<file path="config.mk">
export PLATFORM = asap7
export DESIGN_NAME = serial_subtractor
export DESIGN_NICKNAME = d
export VERILOG_FILES = /design/src/rtl/serial_subtractor.sv
export SDC_FILE = /design/constraint.sdc
export NUM_CORES = 1
export LEC_CHECK = 0
export ABC_AREA = 1
export CAP_MARGIN = 30
export CORE_MARGIN = 1.5
export CORE_UTILIZATION = 35
export CORNER = TC
export DETAILED_ROUTE_END_ITERATION = 10
export DONT_BUFFER_PORTS = 1
export PLACE_DENSITY = 0.55
export SLEW_MARGIN = 40
export SYNTH_ARGS = -nofsm -noshare
export SYNTH_HDL_FRONTEND = slang
export SYNTH_SLANG_ARGS = --single-unit
</file>
<file path="constraint.sdc">
# times in ps, capacitances in fF
create_clock -name clk -period 295 [get_ports clk]
set_clock_uncertainty 10 [all_clocks]
set_input_delay 14.75 -clock clk [delete_from_list [all_inputs] [get_ports clk]]
set_output_delay 14.75 -clock clk [all_outputs]
set_load 1 [all_outputs]
</file>
<file path="src/rtl/serial_subtractor.sv">
// Bit-serial two's-complement subtractor: diff = a - b, LSB first, one full-subtractor step per clock.
// Optional signed-overflow output o_ovf is built only when OVERFLOW_EN is defined.
module serial_subtractor #(
  parameter int WIDTH = 8
) (
  input  logic             clk,
  input  logic             rst,
  input  logic             i_start,
  input  logic [WIDTH-1:0] i_a_in,
  input  logic [WIDTH-1:0] i_b_in,
  output logic             o_busy,
  output logic             o_done,
  output logic [WIDTH-1:0] o_diff,
`ifdef OVERFLOW_EN
  output logic             o_ovf,
`endif
  output logic             o_borrow_out
);

  localparam int CW = $clog2(WIDTH);
  localparam logic [1:0] S_IDLE = 2'd0;
  localparam logic [1:0] S_RUN  = 2'd1;
  localparam logic [1:0] S_DONE = 2'd2;
  localparam logic [CW-1:0] LAST_BIT = CW'(WIDTH - 1);

  logic [1:0]       r_state;
  logic [CW-1:0]    r_cnt;
  logic [WIDTH-1:0] r_a;
  logic [WIDTH-1:0] r_b;
  logic [WIDTH-2:0] r_res;
  logic             r_bw;
  logic [WIDTH-1:0] r_diff;
  logic             r_borrow;

  logic             w_a_bit;
  logic             w_b_bit;
  logic             w_d;
  logic             w_bw_next;
  logic             w_last;
  logic [WIDTH-1:0] w_res_next;

  assign w_a_bit    = r_a[0];
  assign w_b_bit    = r_b[0];
  assign w_d        = w_a_bit ^ w_b_bit ^ r_bw;
  assign w_bw_next  = (~w_a_bit & w_b_bit) | (~(w_a_bit ^ w_b_bit) & r_bw);
  assign w_last     = (r_cnt == LAST_BIT);
  assign w_res_next = {w_d, r_res};

  assign o_busy       = (r_state == S_RUN);
  assign o_done       = (r_state == S_DONE);
  assign o_diff       = r_diff;
  assign o_borrow_out = r_borrow;

`ifdef OVERFLOW_EN
  logic r_ovf;
  assign o_ovf = r_ovf;

  // On the last step the operand LSBs are the original sign bits and w_d is the result sign.
  always_ff @(posedge clk or posedge rst) begin
    if (rst) begin
      r_ovf <= 1'b0;
    end else if (r_state == S_RUN && w_last) begin
      r_ovf <= (w_a_bit != w_b_bit) & (w_d != w_a_bit);
    end
  end
`endif

  always_ff @(posedge clk or posedge rst) begin
    if (rst) begin
      r_state  <= S_IDLE;
      r_cnt    <= '0;
      r_a      <= '0;
      r_b      <= '0;
      r_res    <= '0;
      r_bw     <= 1'b0;
      r_diff   <= '0;
      r_borrow <= 1'b0;
    end else begin
      case (r_state)
        S_IDLE: begin
          if (i_start) begin
            r_a     <= i_a_in;
            r_b     <= i_b_in;
            r_bw    <= 1'b0;
            r_cnt   <= '0;
            r_state <= S_RUN;
          end
        end
        S_RUN: begin
          r_a   <= r_a >> 1;
          r_b   <= r_b >> 1;
          r_res <= w_res_next[WIDTH-1:1];
          r_bw  <= w_bw_next;
          // Counter parks at its terminal value; the next accepted start clears it.
          if (w_last) begin
            r_diff   <= w_res_next;
            r_borrow <= w_bw_next;
            r_state  <= S_DONE;
          end else begin
            r_cnt <= r_cnt + 1'b1;
          end
        end
        S_DONE: begin
          r_state <= S_IDLE;
        end
        default: begin
          r_state <= S_IDLE;
        end
      endcase
    end
  end

endmodule

</file>
# Yosys cells after proc, flatten, opt, wreduce, memory -nomap -nowiden
# Cells that the tools add are included.
# W data, S select, Z words.
[op_classes] n_mul=0 mux=12 shift=0 n_addsub=1 n_bitwise=7 n_lt_le_gt_ge=0 reduce_logical=6 n_eq_ne=6 n_div=0
[ops] cell="$pmux W8 S2" n=2
[ops] cell="$mux W8" n=2
[ops] cell="$mux W3" n=2
[ops] cell="$pmux W3 S2" n=1
[ops] cell="$reduce_and A2 Y1" n=3
[ops] cell="$mux W2" n=2
[ops] cell="$ne A2 B2 Y1 const B" n=2
[ops] cell="$pmux W2 S2" n=1
[ops] cell="$add A3 B1 Y3 const B" n=1
[ops] cell="$eq A3 B3 Y1 const B" n=1
[ops] cell="$reduce_and A3 Y1" n=1
[ops] cell="$and A1 B1 Y1" n=2
[ops] cell="$eq A2 B1 Y1 const B" n=1
[ops] cell="$eq A2 B2 Y1 const B" n=1
[ops] cell="$logic_not A2 Y1" n=1
[ops] cell="$ne A2 B1 Y1 const B" n=1
[ops] cell="$not A1 Y1" n=2
[ops] cell="$pmux W1 S2" n=1
[ops] cell="$reduce_bool A2 Y1" n=1
[ops] cell="$xor A1 B1 Y1" n=2
[ops] cell="$mux W1" n=1
[ops] cell="$or A1 B1 Y1" n=1
[totals] latchBits=0 n_memories=0 reg_bits=38 rom_bits=0 input_bits=19 word_cells=40 output_inout_bits=11 ramBits=0

# Longest topological paths before layout
# Gate-level depths: netlist of run 1.
[depth] ltp_word=5 ltp_mapped=8 ltp_nobuf=6

# Least setup slack after synthesis of run 1
# Ideal clock, no wire load.
[synth_timing] path_kind="register -> register" startpoint="register r_state[1]" endpoint="register r_diff[1], in the netlist o_diff[1]" period_less_slack_ps=226.1 setup_ps=28.6 t_arrival_ps=187.5 n_path_buf=2 required_ps=256.4 path_stages_with_launch=8 path_slack_ps=68.9 cell_sequence="DFFASRHQNx1 > BUFx6f > INVx3 > NOR2x2 > INVx5 > BUFx6f > OAI21x1 > OAI21x1"
[synth_via] elab_chain_cells=2
[synth_lines] element="start, declared" line_no="26" text="logic [1:0] r_state;"
[synth_lines] element="start signal, assigned" line_no="70" text="r_state <= S_IDLE;"
[synth_lines] element="start signal, assigned" line_no="86" text="r_state <= S_RUN;"
[synth_lines] element="start signal, assigned" line_no="98" text="r_state <= S_DONE;"
[synth_lines] element="$eq A2 B1 Y1" line_no="79" text="case (r_state)"
[synth_lines] element="$reduce_and A2 Y1 (no line)"
[synth_lines] element="end signal, assigned" line_no="96" text="r_diff <= w_res_next;"
[synth_lines] element="end, declared" line_no="32" text="logic [WIDTH-1:0] r_diff;"
# Every way passes these cells.
# A chain may end at the register's enable or synchronous reset.

# Final worst setup path of run 1
[layout_timing] startpoint="register r_state[1]" endpoint="register r_b[4]"
[layout_via] elab_chain_cells=3 word_cells_on_any_way=6 classes_between="eq/ne (2); mux (1); reduce/logical (3)"
[layout_lines] element="$eq A2 B1 Y1 / $logic_not A2 Y1 (equally long branches)" line_no="79"
[layout_lines] element="$reduce_bool A2 Y1 (no line) / $ne A2 B2 Y1 (equally long branches)"
[layout_lines] element="$reduce_and A2 Y1 (no line)"
[layout_lines] element="end signal, assigned" line_no="83" text="r_b <= i_b_in;"
[layout_lines] element="end signal, assigned" line_no="91" text="r_b <= r_b >> 1;"
[layout_lines] element="end, declared" line_no="29" text="logic [WIDTH-1:0] r_b;"
# Parallel ways exist; a longest one is shown, timed or not.

==> results.cfg, run 1 <==
[sta]
max_slew.worst_pin.slew_ps = 119
relSlewSlack = 0.627
period_share = 0.943
whs_ps = 1.83
setup_viol = 0
drv_slew = 0
period_minus_slack_ps = 278
fmaxAchievable_mhz = 3590
fin_tns_setup_ps = 0
rsz0062_at_grt = false
hold_viol_final = 0

[setup_path]
rr_startpoint = r_state[1]$_DFFE_PP0P_
reg2reg_depth = 8
path_common_cell = BUFx2
crit_type = flop to flop
rr_endpoint = r_b[4]$_DFFE_PP0P_
r2r_slack_ps = 17
cp.required_ps = 320
crit_chain = INVx3, NOR2x2, BUFx3, NAND2x1, OAI21x1, BUFx2, AOI21x1, BUFx2
critPathArrivalTime_ps = 303
worstSetupEndpointType = flop
max_stage_delay_ps = 73
crit_start = r_state[1]$_DFFE_PP0P_
worst_path_max_delay_cell = DFFASRHQNx1
cp-start-kind = flop
crit_fanout = 21
critical_path.endpoint = r_b[4]$_DFFE_PP0P_

[placement]
placed_cell_area_um2 = 31.2
io_buffers = 0
place_inst = 279
globalplace.congestion = 0.516
hpwl_um = 334

[power]
internal_power_mw = 0.493
p_sw_mw = 0.366
p_total_mw = 0.859
seqPwrFrac = 0.347
power_density_nw_per_um2 = 23400
p_comb_frac = 0.566
irDropWorstVdd_mv = 5.45
leakage_nw = 23.2
p_clk_frac = 0.086
sw_frac_of_total = 0.426

[global_routing]
grt_max_degree = 39
grt-ovfl-total = 0
grt_use_total = 0.0450
grt_first_pass_wirelength_um = 865
grt_pass1_vias = 1879

[routing]
drt-initial-drc-count = 31
wl_m3_um = 241
ant_nets = 0
top_layer = M5
wl_m2_um = 198
via_count = 1919
route.m4.wl_um = 32
wl_per_cell_um = 1.42
routed_wl_um = 499
via_per_inst = 5.45
firstDrtPassIters = 3
drc = 0

[run]
drv_cap = 0

[yosys]
synth_seq_area_share = 0.509
ys_seq_elements = 38
synthesis.area_um2 = 28.3
synth.distinct_cells = 22
yosysWarnings = 1
synthCells = 181
avgSynthCellArea_um2 = 0.156

[finish]
final_common_cell = BUFx2
area_growth_syn_to_layout_pct = 29.5
final_cell_mix = BUFx2 (72), OAI21x1 (40), DFFASRHQNx1 (38), TIEHIx1 (38), INVx1 (21)
seqCellArea_um2 = 14.4
final_cells = 352
fin_nets = 309
antenna_cells = 0
final_area_um2 = 36.6
final_layout_size_suffix_gt1_frac = 0.344
fill_cells = 415
multiInputGateArea_um2 = 11.5

[clock_tree]
cts_tree = done
ctsResizeCount = 0
h-tree-depth = 2
clkLatencyLatePin_ps = 51
cts_setup_buffers = 0
numCtsBuffers = 5
path_clk_slew_ps = 31
ctsRootBufferMaster = BUFx2
clockBufferDepth = 2
cts_num_sinks = 38
cts_hold_buf = 65

[die]
coreArea_um2 = 77.4
start_util = 0.365
die_h_um = 12.0
ioPinCount = 30
dieArea_um2 = 144
row_count = 32
die_x_um = 12.0

[min_path]
hold_class = input port to asynchronous set/reset pin

[status]
status = completed
## Yosys cell counts, drive strengths merged
cell | n | area [um2]
OAI21 | 40 | 4.67
DFFASRHQN | 38 | 14.4
INV | 25 | 1.24
NAND2 | 20 | 1.81
AOI21 | 16 | 1.87
AND2 | 14 | 1.22
BUF | 9 | 1.14
AO21 | 7 | 0.612
NOR2 | 5 | 0.496
AO22 | 2 | 0.262
AND3 | 1 | 0.0875
FA | 1 | 0.204
OAI22 | 1 | 0.146
OR3 | 1 | 0.0875
TIEHI | 1 | 0.0437
## sequential cells by signal, summed over array words and instances (netlist names)
register,flops
o_borrow_out,1
o_diff,8
r_a,8
r_b,8
r_bw,1
r_cnt,3
r_res,7
r_state,2
## final cells by class
| class | count | share of cell area |
|---|---|---|
| Sequential cell | 38 | 0.393 |
| Tie cell | 38 | 0.0454 |
| Tap cell | 64 | 0.0509 |
| Clock buffer | 6 | 0.0147 |
| Multi-Input combinational cell | 108 | 0.313 |
| Inverter | 25 | 0.0338 |
| Timing Repair Buffer | 73 | 0.149 |
## worst min path at each step
| stage | endpoint | start |
|---|---|---|
| 4_1_cts | r_a[7]$_DFFE_PP0P_ | i_a_in[7] |
| 2_1_floorplan | r_a[2]$_DFFE_PP0P_ | i_a_in[2] |
| 3_5_place_dp | r_a[2]$_DFFE_PP0P_ | i_a_in[2] |
| 6_report | r_b[5]$_DFFE_PP0P_ | rst |
| 3_3_place_gp | r_b[2]$_DFFE_PP0P_ | i_b_in[2] |
| 5_1_grt | r_bw$_DFFE_PP0P_ | i_start |
## layer usage
layer / vias up / GRT usage
M3: 63 / 0.0860
M2: 1081 / 0.102
M7: - / 0
M5: 0 / 0.0156
M1: 752 / -
M6: 0 / 0
M4: 23 / 0.0170
## stage by stage
stage,utilization,setup WS [ps]
finish,0.473,16.7
floorplan,-,68.9
global placement,0.403,55.2
CTS,0.471,17.5
global route,0.473,4.55
detailed placement,0.403,52.3
## critical path: cells and delay by family (launching register included)
family	cells	cell delay, ps
DFF	1	73
AOI/OAI and AO/OA	2	25
buffers and inverters	4	108
and+or+nand+nor	2	43
## cells by family (layout without fill, tap and decap cells)
group | after synthesis | after routing | synth area share
compound gates | 66 | 66 | 0.267
flops | 38 | 38 | 0.509
simple gates | 41 | 41 | 0.131
fa+ha+maj | 1 | 1 | 0.00722
buf+inv | 34 | 104 | 0.0840
other cells | 1 | 38 | 0.00155
## power groups by stage
| stage | registers, mW | clock network [mW] | logic (mW) |
|---|---|---|---|
| 6_report | 0.298 | 0.0741 | 0.487 |
| 5_1_grt | 0.303 | 0.0818 | 0.517 |
| 4_1_cts | 0.299 | 0.0761 | 0.490 |
| 3_5_place_dp | 0.304 | 0 | 0.386 |
| 3_3_place_gp | 0.304 | 0 | 0.382 |
| 2_1_floorplan | 0.298 | 0 | 0.377 |
No activity file was read; power rests on OpenSTA's default activity.
==> run 2: changes to the inputs <==
--- a/config.mk
+++ b/config.mk
@@ -10,9 +10,11 @@
 export CORE_MARGIN = 1.5
 export CORE_UTILIZATION = 35
 export CORNER = TC
+export CTS_CLUSTER_SIZE = 28
 export DETAILED_ROUTE_END_ITERATION = 10
 export DONT_BUFFER_PORTS = 1
 export PLACE_DENSITY = 0.55
+export RECOVER_POWER = 50
 export SLEW_MARGIN = 40
 export SYNTH_ARGS = -nofsm -noshare
 export SYNTH_HDL_FRONTEND = slang
==> run 2 against run 1 <==
Final area barely moved. First-iteration DRC count did not move. Largest cell class unchanged. Non-clock buffer count did not move. Combinational power barely moved. Critical path type unchanged. Highest routed layer unchanged.
==> results.cfg, run 2 (synthesized netlist as in run 1, its figures left out) <==
[routing]
firstDrtPassIters = 3
route.m4.wl_um = 32
routed_wl_um = 499
ant_nets = 0
via_per_inst = 5.45
drt-initial-drc-count = 31
via_count = 1917
drc = 0
wl_m2_um = 199
wl_m3_um = 240
wl_per_cell_um = 1.42

[setup_path]
rr_startpoint = r_state[1]$_DFFE_PP0P_
rr_endpoint = r_b[4]$_DFFE_PP0P_
cp.required_ps = 320
crit_type = flop to flop
reg2reg_depth = 8
worstSetupEndpointType = flop
cp-start-kind = flop
critPathArrivalTime_ps = 303
crit_fanout = 21
r2r_slack_ps = 17
crit_start = r_state[1]$_DFFE_PP0P_

[die]
die_x_um = 12.0
coreArea_um2 = 77.4
start_util = 0.365
die_h_um = 12.0
dieArea_um2 = 144
ioPinCount = 30
row_count = 32

[finish]
final_cells = 352
final_cell_mix = BUFx2 (73), OAI21x1 (40), DFFASRHQNx1 (38), TIEHIx1 (38), INVx1 (21)
final_common_cell = BUFx2
area_growth_syn_to_layout_pct = 29.5
fin_util = 0.473
fill_cells = 416
antenna_cells = 0
fin_nets = 309
final_layout_size_suffix_gt1_frac = 0.344
final_area_um2 = 36.6

[placement]
io_buffers = 0
placed_cell_area_um2 = 31.2
hpwl_um = 334
place_inst = 279
pre_cts_ws_ps = 52.3
globalplace.congestion = 0.516

[global_routing]
grt_pass1_vias = 1879
grt_first_pass_wirelength_um = 865
grt_max_degree = 39
grt-ovfl-total = 0
grt_use_total = 0.0450

[power]
p_total_mw = 0.859
power_density_nw_per_um2 = 23500
leakage_nw = 23.2
irDropWorstVdd_mv = 5.45

[sta]
relSlewSlack = 0.468
rsz0062_at_grt = false
drv_slew = 0
period_share = 0.943
hold_viol_final = 0
setup_viol = 0
period_minus_slack_ps = 278
max_slew.worst_pin.slew_ps = 170
setup_ws_ps = 16.7
whs_ps = 2.52
fin_tns_setup_ps = 0
fmaxAchievable_mhz = 3590

[clock_tree]
h-tree-depth = 2
cts_tree = done
numCtsBuffers = 5
ctsResizeCount = 0
ctsRootBufferMaster = BUFx2
cts_setup_buffers = 0
clkLatencyLatePin_ps = 51
cts_num_sinks = 38
clockBufferDepth = 2
path_clk_slew_ps = 33

[min_path]
hold_class = input port to flop
hold_path_depth = 4
min_to = r_bw$_DFFE_PP0P_
hp-start = i_start

[run]
drv_cap = 0

[status]
status = completed
run 2: power breakdown:
| group | switching (mW) | internal [mW] | total (mW) | leakage [nW] |
|---|---|---|---|---|
| clock | 0.0453 | 0.0288 | 0.0741 | 0.580 |
| combinational | 0.271 | 0.216 | 0.487 | 16.0 |
| sequential | 0.0503 | 0.248 | 0.298 | 6.57 |
run 2: repair_timing:
| item | in CTS | in global routing |
|---|---|---|
| endpoints found under the hold margin | 55 | 2 |
| setup endpoints to repair | 0 | 0 |
| hold buffers | 65 | 2 |
run 2: area by class of cell:
type / count / area, um2 / share of cell area
clock buffer: 6 / 0.539 / 0.0147
inverter: 25 / 1.24 / 0.0338
multi-input combinational: 108 / 11.5 / 0.313
sequential: 38 / 14.4 / 0.393
tap: 64 / 1.87 / 0.0510
tie: 38 / 1.66 / 0.0454
timing repair buffer: 73 / 5.45 / 0.149
run 2: critical path, cell delays in order (launching register included):
cell and delay [ps]:
DFFASRHQNx1 73, INVx3 17, NOR2x2 17, BUFx3 48, NAND2x1 26, OAI21x1 14
BUFx2 23, AOI21x1 11, BUFx2 20
run 2: per-layer routing:
metal | up-vias | global-route usage | part of all wire
M7 | - | 0 | 0
M5 | 0 | 0.0156 | 0.052
M1 | 752 | - | -
M6 | 0 | 0 | 0
M3 | 63 | 0.0860 | 0.48
M2 | 1079 | 0.102 | 0.40
M4 | 23 | 0.0170 | 0.064
run 2: worst max path at each step:
stage / to / slack, ps / depth (start not counted)
3_3_place_gp: r_b[6]$_DFFE_PP0P_ / 55 / 5
4_1_cts: r_a[5]$_DFFE_PP0P_ / 18 / 7
3_5_place_dp: r_b[1]$_DFFE_PP0P_ / 52 / 5
6_report: r_b[4]$_DFFE_PP0P_ / 17 / 8
2_1_floorplan: o_diff[1]$_DFFE_PP0P_ / 69 / 7
5_1_grt: r_a[6]$_DFFE_PP0P_ / 5 / 8
==> run 3: changes to the inputs <==
--- a/config.mk
+++ b/config.mk
@@ -6,14 +6,14 @@
 export NUM_CORES = 1
 export LEC_CHECK = 0
 export ABC_AREA = 1
+export BUFFER_PORTS_ARGS = -buffer_cell BUFx2_ASAP7_75t_R
 export CAP_MARGIN = 30
 export CORE_MARGIN = 1.5
 export CORE_UTILIZATION = 35
 export CORNER = TC
 export CTS_CLUSTER_SIZE = 28
 export DETAILED_ROUTE_END_ITERATION = 10
-export DONT_BUFFER_PORTS = 1
-export PLACE_DENSITY = 0.55
+export PLACE_DENSITY = 0.59
 export RECOVER_POWER = 50
 export SLEW_MARGIN = 40
 export SYNTH_ARGS = -nofsm -noshare
==> run 3 against run 2 <==
Register-to-register slack improved by 13 ps. Critical endpoint is now o_busy. Die area did not move. Clock-buffer cell count increased by 2. Sequential power hardly changed. Maximum frequency rose by 0.24%.
==> results.cfg, run 3 (synthesized netlist as in run 1, its figures left out) <==
[power]
p_comb_frac = 0.522
seqPwrFrac = 0.363
leakage_nw = 24.1
p_sw_mw = 0.357
p_clk_frac = 0.115
sw_frac_of_total = 0.433
irDropWorstVdd_mv = 6.46
power_density_nw_per_um2 = 22000
internal_power_mw = 0.467

[min_path]
hold_class = input port to flop
min_to = r_a[4]$_DFFE_PP0P_
hold_path_depth = 5
hp-start = i_a_in[4]

[global_routing]
grt-ovfl-total = 0
grt_use_total = 0.0443
grt_max_degree = 39
grt_pass1_vias = 1883
grt_first_pass_wirelength_um = 862

[die]
row_count = 32
ioPinCount = 30
coreArea_um2 = 77.4
die_x_um = 12.0
start_util = 0.365
die_h_um = 12.0
dieArea_um2 = 144

[clock_tree]
cts_num_sinks = 38
path_clk_slew_ps = 35
numCtsBuffers = 5
clockBufferDepth = 2
h-tree-depth = 2
ctsRootBufferMaster = BUFx2
clkLatencyLatePin_ps = 53
cts_tree = done

[finish]
area_growth_syn_to_layout_pct = 32.3
final_common_cell = BUFx2
final_cell_mix = BUFx2 (81), OAI21x1 (40), DFFASRHQNx1 (38), TIEHIx1 (38), INVx1 (21)
seqCellArea_um2 = 14.4
antenna_cells = 0
final_cells = 361
fill_cells = 401
final_layout_size_suffix_gt1_frac = 0.364
fin_nets = 316
multiInputGateArea_um2 = 11.5

[setup_path]
crit_fanout = 22
critPathArrivalTime_ps = 253
rr_startpoint = r_state[0]$_DFFE_PP0P_
worstSetupEndpointType = output pin
crit_start = r_state[0]$_DFFE_PP0P_
r2r_slack_ps = 30
rr_endpoint = r_b[1]$_DFFE_PP0P_
cp-start-kind = flop
reg2reg_depth = 6
crit_type = flop to output pin
cp.required_ps = 270

[routing]
via_per_inst = 5.25
ant_nets = 0
via_count = 1895
wl_per_cell_um = 1.37
drt-initial-drc-count = 19
firstDrtPassIters = 2
drc = 0
routed_wl_um = 495

[placement]
io_buffers = 29
globalplace.congestion = 0.520
place_inst = 308
pre_cts_ws_ps = 47.0
hpwl_um = 341

[sta]
period_share = 0.941
setup_ws_ps = 17.4
rsz0062_at_grt = false
setup_viol = 0
max_slew.worst_pin.slew_ps = 169
hold_viol_final = 0
relSlewSlack = 0.473
period_minus_slack_ps = 278
fin_tns_setup_ps = 0
drv_slew = 0
fmaxAchievable_mhz = 3600

[run]
drv_cap = 0

[status]
status = completed
-- run 3: how the worst max path moves through the flow --
stage | to | cells after the start
after global routing | o_busy | 3
final | o_busy | 3
after CTS | o_busy | 3
after detailed placement | o_diff[0]$_DFFE_PP0P_ | 4
after global placement | o_diff[1]$_DFFE_PP0P_ | 4
after floorplan | o_diff[1]$_DFFE_PP0P_ | 7
-- run 3: per-layer routing --
| layer | GRT usage | vias to the layer above | wire, um |
|---|---|---|---|
| M1 | - | 768 | - |
| M2 | 0.0940 | 1039 | 191 |
| M3 | 0.0893 | 64 | 247 |
| M4 | 0.0141 | 24 | 28 |
| M5 | 0.0186 | 0 | 28 |
| M6 | 0 | 0 | 0 |
| M7 | 0 | - | 0 |
-- run 3: worst max-delay path: stages (launching register included) --
cell,delay (ps)
DFFASRHQNx1,83
NOR2x2,26
BUFx3,50
BUFx2,35
-- run 3: final cells by class --
class / instances / share of cell area
Inverter: 25 / 0.0331
Timing Repair Buffer: 80 / 0.159
Multi-Input combinational cell: 108 / 0.306
Tap cell: 64 / 0.0499
Clock buffer: 8 / 0.0218
Sequential cell: 38 / 0.385
Tie cell: 38 / 0.0444
-- run 3: power groups by stage --
stage | sequential, mW | clock, mW | combinational, mW
detailed placement | 0.305 | 0 | 0.406
global route | 0.304 | 0.101 | 0.459
floorplan | 0.298 | 0 | 0.377
CTS | 0.300 | 0.0961 | 0.434
global placement | 0.304 | 0 | 0.404
finish | 0.299 | 0.0948 | 0.430
-- run 3: repair_timing --
| item | in CTS | in global routing |
|---|---|---|
| hold buffers | 42 | 3 |
| resized for setup | 0 | 0 |
| hold endpoints to repair | 55 | 3 |
| setup buffers | 0 | 0 |
-- run 3: per-stage QoR --
stage	utilization	power, mW	cell area [um2]	hold slack, ps
2_1_floorplan	-	0.675	29.9	12.3
4_1_cts	0.480	0.830	37.2	0.204
3_5_place_dp	0.430	0.711	33.3	31.2
3_3_place_gp	0.430	0.708	33.3	30.6
5_1_grt	0.483	0.864	37.4	0.00307
6_report	0.483	0.824	37.4	1.35
